**config.mk**
```make
export PLATFORM = asap7
export DESIGN_NAME = config_bus_arbiter
export DESIGN_NICKNAME = d
export VERILOG_FILES = /design/src/rtl/config_bus_arbiter.sv
export SDC_FILE = /design/constraint.sdc
export NUM_CORES = 1
export LEC_CHECK = 0
export ABC_AREA = 1
export CAP_MARGIN = 30
export CORE_UTILIZATION = 55
export CORNER = TC
export CTS_CLUSTER_SIZE = 8
export DETAILED_ROUTE_END_ITERATION = 8
export DONT_BUFFER_PORTS = 1
export PLACE_DENSITY = 0.73
export SYNTH_ARGS = -nofsm -noshare
export SYNTH_HDL_FRONTEND = slang
export SYNTH_SLANG_ARGS = --single-unit
```
**constraint.sdc**
```tcl
# times in ps, capacitances in fF
create_clock -name Clk -period 300 [get_ports Clk]
set_input_delay 75 -clock Clk [delete_from_list [all_inputs] [get_ports Clk]]
set_output_delay 75 -clock Clk [all_outputs]
set_load 5 [all_outputs]
```
**src/rtl/config_bus_arbiter.sv**
```systemverilog
`default_nettype none
// ============================================================================
// Module   : config_bus_arbiter
// Purpose  : Shares the colour-manager configuration bus between NUM_REQ
//            requesters. Issues one single-cycle C_Valid transaction at a
//            time, waits for the slave's low-then-high C_Rdy acknowledge,
//            and reports Done (with Err on timeout) to the owning requester.
// Options  : CFG_ARB_ROUND_ROBIN_EN - round-robin selection. When undefined
//            the arbiter uses fixed priority (lowest index wins).
// Revision : 1.0 - initial release
// ============================================================================
module config_bus_arbiter #(
   parameter int NUM_REQ      = 2,
   parameter int C_ADDR_WIDTH = 8,
   parameter int C_DATA_WIDTH = 16,
   parameter int ACK_TIMEOUT  = 8
) (
   input  logic                            Clk,
   input  logic                            Rst,
   input  logic [NUM_REQ-1:0]              Req_Valid,
   input  logic [NUM_REQ*C_ADDR_WIDTH-1:0] Req_Addr,
   input  logic [NUM_REQ*C_DATA_WIDTH-1:0] Req_Data,
   output logic [NUM_REQ-1:0]              Req_Rdy,
   output logic [NUM_REQ-1:0]              Req_Done,
   output logic                            Req_Err,
   output logic [C_ADDR_WIDTH-1:0]         C_Addr,
   output logic [C_DATA_WIDTH-1:0]         C_Data,
   output logic                            C_Valid,
   input  logic                            C_Rdy,
   output logic                            Busy
);

   localparam int CNT_WIDTH = $clog2(ACK_TIMEOUT + 1);
   localparam int IDX_WIDTH = (NUM_REQ > 1) ? $clog2(NUM_REQ) : 1;
   localparam logic [CNT_WIDTH-1:0] CNT_MAX  = CNT_WIDTH'(ACK_TIMEOUT);
   localparam logic [CNT_WIDTH-1:0] CNT_LAST = CNT_WIDTH'(ACK_TIMEOUT - 1);

   typedef enum logic [1:0] {
      IDLE      = 2'd0,
      ISSUE     = 2'd1,
      WAIT_LOW  = 2'd2,
      WAIT_HIGH = 2'd3
   } state_t;

   state_t                  state, state_next;
   logic [CNT_WIDTH-1:0]    cnt, cnt_next, cnt_inc;
   logic [NUM_REQ-1:0]      owner, owner_next;   // one-hot owner of the transaction
   logic [NUM_REQ-1:0]      rdy_next, done_next;
   logic                    err_next, valid_next, busy_next;
   logic [C_ADDR_WIDTH-1:0] addr_next;
   logic [C_DATA_WIDTH-1:0] data_next;

   logic                    win_found;
   logic [IDX_WIDTH-1:0]    win_idx;
   logic [NUM_REQ-1:0]      win_oh;
   logic [C_ADDR_WIDTH-1:0] win_addr;
   logic [C_DATA_WIDTH-1:0] win_data;

`ifdef CFG_ARB_ROUND_ROBIN_EN
   logic [IDX_WIDTH-1:0] ptr;
   logic                 above_found, wrap_found;
   logic [IDX_WIDTH-1:0] above_idx, wrap_idx;

   // Round-robin pick: lowest request above the pointer, else wrap to the lowest overall.
   always_comb begin
      above_found = 1'b0;
      wrap_found  = 1'b0;
      above_idx   = '0;
      wrap_idx    = '0;
      for (int i = NUM_REQ - 1; i >= 0; i--) begin
         if (Req_Valid[i]) begin
            if (i > int'(ptr)) begin
               above_found = 1'b1;
               above_idx   = IDX_WIDTH'(i);
            end else begin
               wrap_found = 1'b1;
               wrap_idx   = IDX_WIDTH'(i);
            end
         end
      end
      win_found = above_found | wrap_found;
      win_idx   = above_found ? above_idx : wrap_idx;
   end

   // Pointer remembers the last winner; reset value gives requester 0 first turn.
   always_ff @(posedge Clk or negedge Rst) begin
      if (!Rst) begin
         ptr <= IDX_WIDTH'(NUM_REQ - 1);
      end else if (state == IDLE && win_found && C_Rdy) begin
         ptr <= win_idx;
      end
   end
`else
   // Fixed priority pick: lowest asserted index wins.
   always_comb begin
      win_found = 1'b0;
      win_idx   = '0;
      for (int i = NUM_REQ - 1; i >= 0; i--) begin
         if (Req_Valid[i]) begin
            win_found = 1'b1;
            win_idx   = IDX_WIDTH'(i);
         end
      end
   end
`endif

   // Decode the winner into a one-hot and select its address/data.
   always_comb begin
      win_oh   = '0;
      win_addr = '0;
      win_data = '0;
      for (int i = 0; i < NUM_REQ; i++) begin
         if (win_found && (win_idx == IDX_WIDTH'(i))) begin
            win_oh[i] = 1'b1;
            win_addr  = Req_Addr[i*C_ADDR_WIDTH +: C_ADDR_WIDTH];
            win_data  = Req_Data[i*C_DATA_WIDTH +: C_DATA_WIDTH];
         end
      end
   end

   // Saturating increment so the counter can never wrap.
   assign cnt_inc = (cnt == CNT_MAX) ? cnt : cnt + 1'b1;

   // State register.
   always_ff @(posedge Clk or negedge Rst) begin
      if (!Rst) begin
         state <= IDLE;
      end else begin
         state <= state_next;
      end
   end

   // Next-state and next-output logic. The counter holds the number of cycles
   // already spent in the current wait (including the ISSUE cycle for
   // WAIT_LOW, and the first low cycle for WAIT_HIGH), so the timeout fires
   // on the cycle that would make it ACK_TIMEOUT.
   always_comb begin
      state_next = state;
      cnt_next   = cnt;
      owner_next = owner;
      addr_next  = C_Addr;
      data_next  = C_Data;
      valid_next = 1'b0;
      rdy_next   = '0;
      done_next  = '0;
      err_next   = 1'b0;
      case (state)
         IDLE: begin
            if (win_found && C_Rdy) begin
               owner_next = win_oh;
               addr_next  = win_addr;
               data_next  = win_data;
               cnt_next   = '0;
               valid_next = 1'b1;
               rdy_next   = win_oh;
               state_next = ISSUE;
            end
         end
         ISSUE: begin
            cnt_next   = cnt_inc;
            state_next = WAIT_LOW;
         end
         WAIT_LOW: begin
            if (!C_Rdy) begin
               cnt_next   = CNT_WIDTH'(1);
               state_next = WAIT_HIGH;
            end else if (cnt >= CNT_LAST) begin
               done_next  = owner;
               err_next   = 1'b1;
               state_next = IDLE;
            end else begin
               cnt_next = cnt_inc;
            end
         end
         WAIT_HIGH: begin
            if (C_Rdy) begin
               done_next  = owner;
               state_next = IDLE;
            end else if (cnt >= CNT_LAST) begin
               done_next  = owner;
               err_next   = 1'b1;
               state_next = IDLE;
            end else begin
               cnt_next = cnt_inc;
            end
         end
         default: state_next = IDLE;
      endcase
      busy_next = (state_next != IDLE);
   end

   // Registered outputs and datapath; reset clears every pulse immediately.
   always_ff @(posedge Clk or negedge Rst) begin
      if (!Rst) begin
         cnt      <= '0;
         owner    <= '0;
         C_Valid  <= 1'b0;
         Req_Rdy  <= '0;
         Req_Done <= '0;
         Req_Err  <= 1'b0;
         C_Addr   <= '0;
         C_Data   <= '0;
         Busy     <= 1'b0;
      end else begin
         cnt      <= cnt_next;
         owner    <= owner_next;
         C_Valid  <= valid_next;
         Req_Rdy  <= rdy_next;
         Req_Done <= done_next;
         Req_Err  <= err_next;
         C_Addr   <= addr_next;
         C_Data   <= data_next;
         Busy     <= busy_next;
      end
   end

endmodule
`default_nettype wire

```
==> results of run 1 <==
==> cells in the final DEF, fill, tap and decap left out, types with 7 or more instances in the layout <==
| cell type | synthesis | final |
|---|---|---|
| INVx1 | 44 | 44 |
| NOR2x1 | 34 | 34 |
| AO21x2 | 22 | 22 |
| DFFASRHQNx1 | 39 | 39 |
| BUFx2 | 5 | 7 |
| OAI21x1 | 12 | 12 |
| NAND2x1 | 9 | 9 |
| TIEHIx1 | 1 | 39 |
| AOI21x1 | 11 | 11 |
| AO22x1 | 24 | 24 |
==> power groups by stage <==
stage	logic (mW)	registers, mW	clock network (mW)
floorplan	0.321	0.257	0
global placement	0.303	0.272	0
detailed placement	0.306	0.272	0
CTS	0.310	0.268	0.0871
global route	0.323	0.271	0.0910
finish	0.307	0.267	0.0858
==> routing by layer <==
metal,vias up,GRT usage (%),part of all wire [%]
M5,0,2.865,7.7
M2,1068,15.33,34
M4,44,4.550,15
M1,750,-,-
M6,0,0,0
M3,143,13.62,43
M7,-,0,0
==> registers in the layout, indices dropped and copies added, names as in the netlist <==
name	flops
Busy	1
C_Addr	8
C_Data	16
C_Valid	1
Req_Done	2
Req_Err	1
Req_Rdy	2
cnt	4
owner	2
state	2
==> area by class of cell <==
cell class / instances / area, sq um
Clock buffer: 7 / 0.6415
Clock inverter: 1 / 0.08748
Fill cell: 327 / 22.95
Inverter: 46 / 2.056
Multi-Input combinational cell: 128 / 13.63
Sequential cell: 39 / 14.78
Tap cell: 56 / 1.633
Tie cell: 39 / 1.706
Timing Repair Buffer: 1 / 0.07290
==> how the worst max path moves through the flow <==
stage	from	end
final	state[1]$_DFF_PN0_	C_Data[13]$_DFFE_PN0P_
after global routing	state[1]$_DFF_PN0_	C_Data[11]$_DFFE_PN0P_
after CTS	state[1]$_DFF_PN0_	C_Data[13]$_DFFE_PN0P_
after detailed placement	state[1]$_DFF_PN0_	C_Data[1]$_DFFE_PN0P_
after global placement	state[1]$_DFF_PN0_	C_Data[8]$_DFFE_PN0P_
after floorplan	state[0]$_DFF_PN0_	C_Data[10]$_DFFE_PN0P_
==> worst max-delay path, delay by kind of cell, from the launching register on <==
kind,cells,cell delay [ps]
simple gates,3,111
flops,1,94
compound gates,1,21
buf+inv,1,14
==> cells by family after synthesis <==
group	count (synthesis)	share of synthesized area (%)
compound gates	75	26.53
buf+inv	59	12.23
simple gates	52	15.02
flops	39	45.59
xor+xnor	1	0.4946
other cells	1	0.1349
==> impl_metrics.json, run 1 <==
{
  "required_ps": 338,
  "place_ws_ps": 39.33,
  "p_leak_nw": 19.13,
  "cp_max_fo": 54,
  "viasPerCell": 6.325,
  "synthTopCellsByArea": "DFFASRHQNx1 (46%), AO22x1 (9.7%), NOR2x1 (9.2%), AO21x2 (6.9%), INVx1 (5.9%)",
  "drive_gt1_share_pct": 14.94,
  "status": "complete, no violations",
  "cts-resized-gates": 0,
  "synth_cells": 227,
  "clockBufferDepth": 2,
  "core_sq_um": 57.56,
  "power.switching_mw": 0.3030,
  "dr_wl_m4_um": 83,
  "drt_wl_total_um": 549,
  "min_path_cells": 2,
  "relSlewSlack_pct": 48.44,
  "rows": 28,
  "fp.dieW_um": 9.678,
  "hold_viol_final": 0,
  "combPwrFrac_pct": 46.5,
  "holdWs_ps": 20.25,
  "cts-root-buf": "BUFx2",
  "ys_ff_latch": 39,
  "maxCapViolations": 0,
  "m2_length_um": 186,
  "grt_pass1_wl_um": 853,
  "place_hpwl_um": 407,
  "timing.rr.start": "state[1]$_DFF_PN0_",
  "min-delay-start": "Req_Valid[0]",
  "cts_hold_buf": 1,
  "power.share.clock_pct": 13.0,
  "fp.dieArea_sq_um": 93.66,
  "numCtsBuffers": 5,
  "wl_per_cell_um": 1.732,
  "p_seq_share_pct": 40.5,
  "synth_commonest_cells": "INVx1 (44), DFFASRHQNx1 (39), NOR2x1 (34), AO22x1 (24), AO21x2 (22)",
  "slew_violations": 0,
  "clk_pin_slew_worst_paths_ps": 36,
  "min_to": "owner[0]$_DFFE_PN0P_",
  "tightest_slew_ps": 165.0,
  "fin_skew_ps": 5.154,
  "synth_top_area_share_pct": 45.59,
  "area_growth_pct": 6.744,
  "post-route-cell-area_sq_um": 34.61,
  "place_congestion": 0.5137,
  "first_pass_iters": 3,
  "clock.fmax_ghz": 3.679,
  "first_iter_violations": 30,
  "setup_ws_ps": 28.21,
  "reg2reg_to": "C_Data[13]$_DFFE_PN0P_",
  "crit_path_start_kind": "flop",
  "vias": 2005,
  "route.m3.wl_um": 237,
  "placed_cell_area_sq_um": 33.81,
  "placed_cells": 308,
  "fp.dieH_um": 9.678,
  "ir_worst_vdd_mv": 3.728,
  "yosysSeqAreaShare_pct": 45.59,
  "setup_tns_ps": 0,
  "finalSetupViolCount": 0,
  "synthArstFlopShare_pct": 100.0,
  "clk_latency_ps": 54,
  "clkSinkCount": 39,
  "grt_max_degree": 55,
  "fin_crit_ps": 271.8,
  "crit_chain": "NAND2x2 -> INVx3 -> AND2x4 -> NOR2x1 -> AO21x2",
  "htree_levels": 2,
  "hp-class": "in2reg",
  "synth_area_per_cell_sq_um": 0.1428,
  "fin_nets": 313,
  "synthFlopType": "DFFASRHQNx1",
  "reg2reg_depth": 5,
  "cp-end-kind": "flop",
  "netlist_area_sq_um": 32.43,
  "rsz0062_at_grt": "false",
  "ys_types": 23,
  "max_stage_delay_ps": 94,
  "cp.arrival_ps": 310,
  "cts_tree": "built",
  "reg2reg_slack_ps": 28,
  "period_share_pct": 90.60,
  "io_buffer_count": 0,
  "swShare_pct": 45.86,
  "ant_nets": 0,
  "crit_type": "reg2reg",
  "initial_core_util_pct": 56.33,
  "drc": 0,
  "crit_slowest_cell": "DFFASRHQNx1",
  "fin_util_pct": 60.13,
  "synth_most_common_cell": "INVx1",
  "grt_overflow": 0,
  "grt_pass1_vias": 1993,
  "synth_area_leader_cell": "DFFASRHQNx1",
  "yosysWarnings": 1,
  "power_density_nw_per_um2": 19090,
  "p_int_mw": 0.3577,
  "cts_setup_buffers": 0,
  "antennaDiodeCount": 0,
  "boundaryPins": 84,
  "grt_use_total_pct": 7.335,
  "power_mw": 0.6607,
  "final_cells": 317
}
Note: power is estimated with default switching activity, not from simulation.
==> run 2, diff against run 1 <==
==> constraint.sdc (replaced) <==
# times in ps, capacitances in fF
create_clock -name Clk -period 300 [get_ports Clk]
set_input_delay 60 -clock Clk [delete_from_list [all_inputs] [get_ports Clk]]
set_output_delay 60 -clock Clk [all_outputs]
set_load 5 [all_outputs]
==> impl_metrics.json, run 2 (same netlist as run 1, synthesis figures left out) <==
{
  "grt_pass1_vias": 2006,
  "place_hpwl_um": 424.1,
  "crit_type": "reg2reg",
  "crit_chain": "NAND2x2 -> INVx3 -> AND2x4 -> NOR2x1 -> AO21x2",
  "place_congestion": 0.5135,
  "htree_levels": 2,
  "hold_viol_final": 0,
  "drt_wl_total_um": 556,
  "boundaryPins": 84,
  "largest-register": "C_Data",
  "required_ps": 336,
  "fp.dieW_um": 9.678,
  "fp.dieH_um": 9.678,
  "wl_per_cell_um": 1.754,
  "cp_max_fo": 54,
  "final_cell_mix": "INVx1 (44), DFFASRHQNx1 (39), TIEHIx1 (39)",
  "clkSinkCount": 39,
  "setup_ws_ps": 22.73,
  "cts_setup_buffers": 0,
  "cp_top_family": "simple AND/OR/NAND/NOR gates",
  "clk_pin_slew_worst_paths_ps": 34,
  "rsz0062_at_grt": "false",
  "grt_max_degree": 55,
  "area_growth_pct": 6.699,
  "cts_tree": "built",
  "place_ws_ps": 38.59,
  "drive_gt1_share_pct": 14.94,
  "grt_pass1_wl_um": 877,
  "clk_latency_ps": 52,
  "p_leak_nw": 19.10,
  "status": "complete, no violations",
  "grt_overflow": 0,
  "tightest_slew_ps": 170.8,
  "crit_slowest_cell": "DFFASRHQNx1",
  "clockBufferDepth": 2,
  "cts-root-buf": "BUFx2",
  "layout_commonest_cell": "INVx1",
  "grt_use_total_pct": 7.523,
  "largest_reg_flops": 16,
  "period_share_pct": 92.42,
  "slew_violations": 0,
  "core_sq_um": 57.56,
  "numCtsBuffers": 5,
  "cp-end-kind": "flop",
  "first_pass_iters": 2,
  "cp.arrival_ps": 314,
  "fp.dieArea_sq_um": 93.66,
  "relSlewSlack_pct": 46.62,
  "max_stage_delay_ps": 94,
  "reg_top3": "C_Data: 16 flops, C_Addr: 8 flops, cnt: 4 flops",
  "vias": 2010,
  "setup_tns_ps": 0,
  "clock.fmax_ghz": 3.607,
  "rows": 28,
  "hp-class": "in2reg",
  "power_density_nw_per_um2": 19110,
  "initial_core_util_pct": 56.33,
  "finalSetupViolCount": 0,
  "fin_nets": 313,
  "viasPerCell": 6.341,
  "maxCapViolations": 0,
  "drc": 0,
  "crit_path_start_kind": "flop",
  "ant_nets": 0,
  "antennaDiodeCount": 0,
  "fin_skew_ps": 4.918,
  "fin_crit_ps": 277.3,
  "ir_worst_vdd_mv": 4.051,
  "crit_buf_inv": 1,
  "io_buffer_count": 0,
  "first_iter_violations": 28
}
run 2: where the power goes:
part	internal (mW)	switching (mW)
Combinational	0.109	0.198
Sequential	0.213	0.0552
Clock	0.0374	0.0481
run 2: routing by layer:
metal | vias up | global-route usage (%) | wire [um] | part of all wire [%]
M3 | 127 | 14.17 | 244 | 44
M6 | 0 | 0 | 0 | 0
M5 | 0 | 2.255 | 38 | 6.8
M1 | 750 | - | - | -
M7 | - | 0 | 0 | 0
M4 | 45 | 4.550 | 75 | 13
M2 | 1088 | 16.17 | 198 | 36
run 2: path summary, 6_finish.rpt:
path	start	endpoint	slack (ps)	cells after the start
max	state[1]$_DFF_PN0_	C_Data[8]$_DFFE_PN0P_	23	5
min	Req_Valid[0]	Req_Rdy[0]$_DFF_PN0_	7	2
max reg2reg	state[1]$_DFF_PN0_	C_Data[8]$_DFFE_PN0P_	23	5
min reg2reg	owner[0]$_DFFE_PN0P_	Req_Done[0]$_DFF_PN0_	53	1
max in group asynchronous	Rst	Busy$_DFF_PN0_	229	1
min in group asynchronous	Rst	cnt[2]$_DFFE_PN0P_	31	1
run 2: final cells by class:
cell class | count | area, sq um
repair buffers | 1 | 0.07290
flip-flops and latches | 39 | 14.78
tie cells | 39 | 1.706
clock buffers | 8 | 0.7144
multi-input cells | 128 | 13.63
well taps | 56 | 1.633
fillers | 329 | 22.96
inverters | 46 | 2.056
run 2: through the flow:
stage	total power [mW]	hold slack (ps)	std cells	util [%]	cell area (sq um)
after floorplan	0.5780	38.84	265	-	34.09
after global placement	0.5754	39.74	308	58.74	33.81
after detailed placement	0.5791	39.84	308	58.74	33.81
after CTS	0.6651	5.359	317	60.11	34.60
after global routing	0.6844	4.015	317	60.11	34.60
final	0.6610	6.879	317	60.11	34.60
run 2: timing repair:
action                                 CTS  global route
gates resized for setup                  0             0
endpoints found under the hold margin   39             0
hold buffers                             1             0
run 2: worst reg2reg max path, stage delays in order, from the launching register on:
cell	delay, ps
DFFASRHQNx1	94
NAND2x2	36
INVx3	15
AND2x4	50
NOR2x1	46
AO21x2	21
==> run 3, diff against run 2 <==
- clock period: 300 -> 330 ps (I/O delays scaled with it)
==> impl_metrics.json, run 3 (same netlist as run 1, synthesis figures left out) <==
{
  "tightest_slew_ps": 164.7,
  "power.switching_mw": 0.2717,
  "clk_pin_slew_worst_paths_ps": 34,
  "crit_slowest_cell": "DFFASRHQNx1",
  "fp.dieH_um": 9.678,
  "cp-end-kind": "flop",
  "multi_input_area_sq_um": 13.63,
  "ff_latch_area_sq_um": 14.78,
  "first_iter_violations": 17,
  "clock.fmax_ghz": 3.636,
  "cp.arrival_ps": 310,
  "holdWs_ps": 13.41,
  "layout_commonest_cell": "INVx1",
  "power_density_nw_per_um2": 16990,
  "ir_worst_vdd_mv": 3.224,
  "fp.dieW_um": 9.678,
  "fin_nets": 313,
  "max_stage_delay_ps": 93,
  "cts_hold_buf": 1,
  "drt_wl_total_um": 532,
  "hold_viol_final": 0,
  "largest_reg_flops": 16,
  "numCtsBuffers": 5,
  "grt_overflow": 0,
  "fin_skew_ps": 4.772,
  "cp_max_fo": 54,
  "fp.dieArea_sq_um": 93.66,
  "grt_use_total_pct": 7.358,
  "status": "complete, no violations",
  "relSlewSlack_pct": 48.52,
  "rows": 28,
  "initial_core_util_pct": 56.33,
  "power_mw": 0.5842,
  "ant_nets": 0,
  "nFillCells": 351,
  "viasPerCell": 6.278,
  "crit_type": "reg2reg",
  "clockBufferDepth": 2,
  "cts_tree": "built",
  "cp_top_family": "simple AND/OR/NAND/NOR gates",
  "core_sq_um": 57.56,
  "p_int_mw": 0.3126,
  "reg2reg_slack_ps": 55,
  "clk_latency_ps": 52,
  "cts-resized-gates": 0,
  "route.m3.wl_um": 228,
  "place_congestion": 0.5015,
  "cts_setup_buffers": 0,
  "maxCapViolations": 0,
  "setup_tns_ps": 0,
  "m2_length_um": 189,
  "swShare_pct": 46.50,
  "largest-register": "C_Data",
  "antennaDiodeCount": 0,
  "finalSetupViolCount": 0,
  "cts-root-buf": "BUFx2",
  "boundaryPins": 84,
  "wl_per_cell_um": 1.684,
  "period_share_pct": 83.35,
  "area_growth_pct": 6.070,
  "place_hpwl_um": 411.1,
  "first_pass_iters": 2,
  "p_seq_share_pct": 41.6,
  "htree_levels": 2,
  "vias": 1984,
  "required_ps": 365,
  "crit_buf_inv": 1,
  "reg_top3": "C_Data: 16 flops, C_Addr: 8 flops, cnt: 4 flops",
  "rsz0062_at_grt": "false",
  "hp-class": "in2reg",
  "grt_pass1_vias": 2015,
  "power.share.clock_pct": 10.7,
  "drive_gt1_share_pct": 14.62,
  "p_leak_nw": 18.80,
  "final_cell_mix": "INVx1 (44), DFFASRHQNx1 (39), TIEHIx1 (39)",
  "io_buffer_count": 0,
  "slew_violations": 0,
  "dr_wl_m4_um": 79,
  "crit_chain": "NAND2x2 -> INVx3 -> AND2x4 -> NOR2x1 -> AO21x1",
  "grt_max_degree": 55,
  "combPwrFrac_pct": 47.8,
  "clkSinkCount": 39,
  "crit_path_start_kind": "flop",
  "drc": 0,
  "grt_pass1_wl_um": 852,
  "fin_crit_ps": 275.1
}
run 3: power groups by stage:
stage,sequential (mW),clock (mW),combinational (mW)
floorplan,0.234,0,0.292
global placement,0.248,0,0.275
detailed placement,0.247,0,0.279
CTS,0.243,0.0631,0.282
global route,0.247,0.0676,0.293
finish,0.243,0.0622,0.279
run 3: area by class of cell:
class | instances | area share, %
Sequential cell | 39 | 42.98
Multi-Input combinational cell | 128 | 39.64
Inverter | 46 | 5.977
Tie cell | 39 | 4.960
Tap cell | 56 | 4.748
Clock buffer | 6 | 1.272
Clock inverter | 1 | 0.2120
Timing Repair Buffer | 1 | 0.2120
run 3: routing by layer:
layer / global-route usage (%) / part of all wire [%]
M2: 15.62 / 36
M3: 13.75 / 43
M4: 4.910 / 15
M5: 2.114 / 6.6
M6: 0 / 0
M7: 0 / 0
run 3: final timing paths:
check                                     startpoint                    end  depth (start not counted)
worst max-delay path              state[1]$_DFF_PN0_  C_Data[0]$_DFFE_PN0P_                          5
worst min-delay path                    Req_Valid[0]   Req_Rdy[0]$_DFF_PN0_                          2
worst max register to register    state[1]$_DFF_PN0_  C_Data[0]$_DFFE_PN0P_                          5
worst min register to register  owner[1]$_DFFE_PN0P_  Req_Done[1]$_DFF_PN0_                          1
max in group asynchronous                        Rst         Busy$_DFF_PN0_                          1
min in group asynchronous                        Rst     cnt[2]$_DFFE_PN0P_                          1
run 3: stage by stage:
stage | std cells | setup WS (ps) | utilization (%) | cell area [sq um]
floorplan | 265 | 105.0 | - | 34.09
global placement | 308 | 75.19 | 58.74 | 33.81
detailed placement | 308 | 69.47 | 58.74 | 33.81
CTS | 316 | 65.20 | 59.75 | 34.39
global route | 316 | 49.33 | 59.75 | 34.39
finish | 316 | 54.94 | 59.75 | 34.39
run 3: worst reg2reg max path, delay by kind of cell, from the launching register on:
kind / cells / stage delay (ps)
flip-flops: 1 / 93
buffers and inverters: 1 / 15
AO/OA/AOI/OAI: 1 / 20
AND/OR/NAND/NOR: 3 / 132
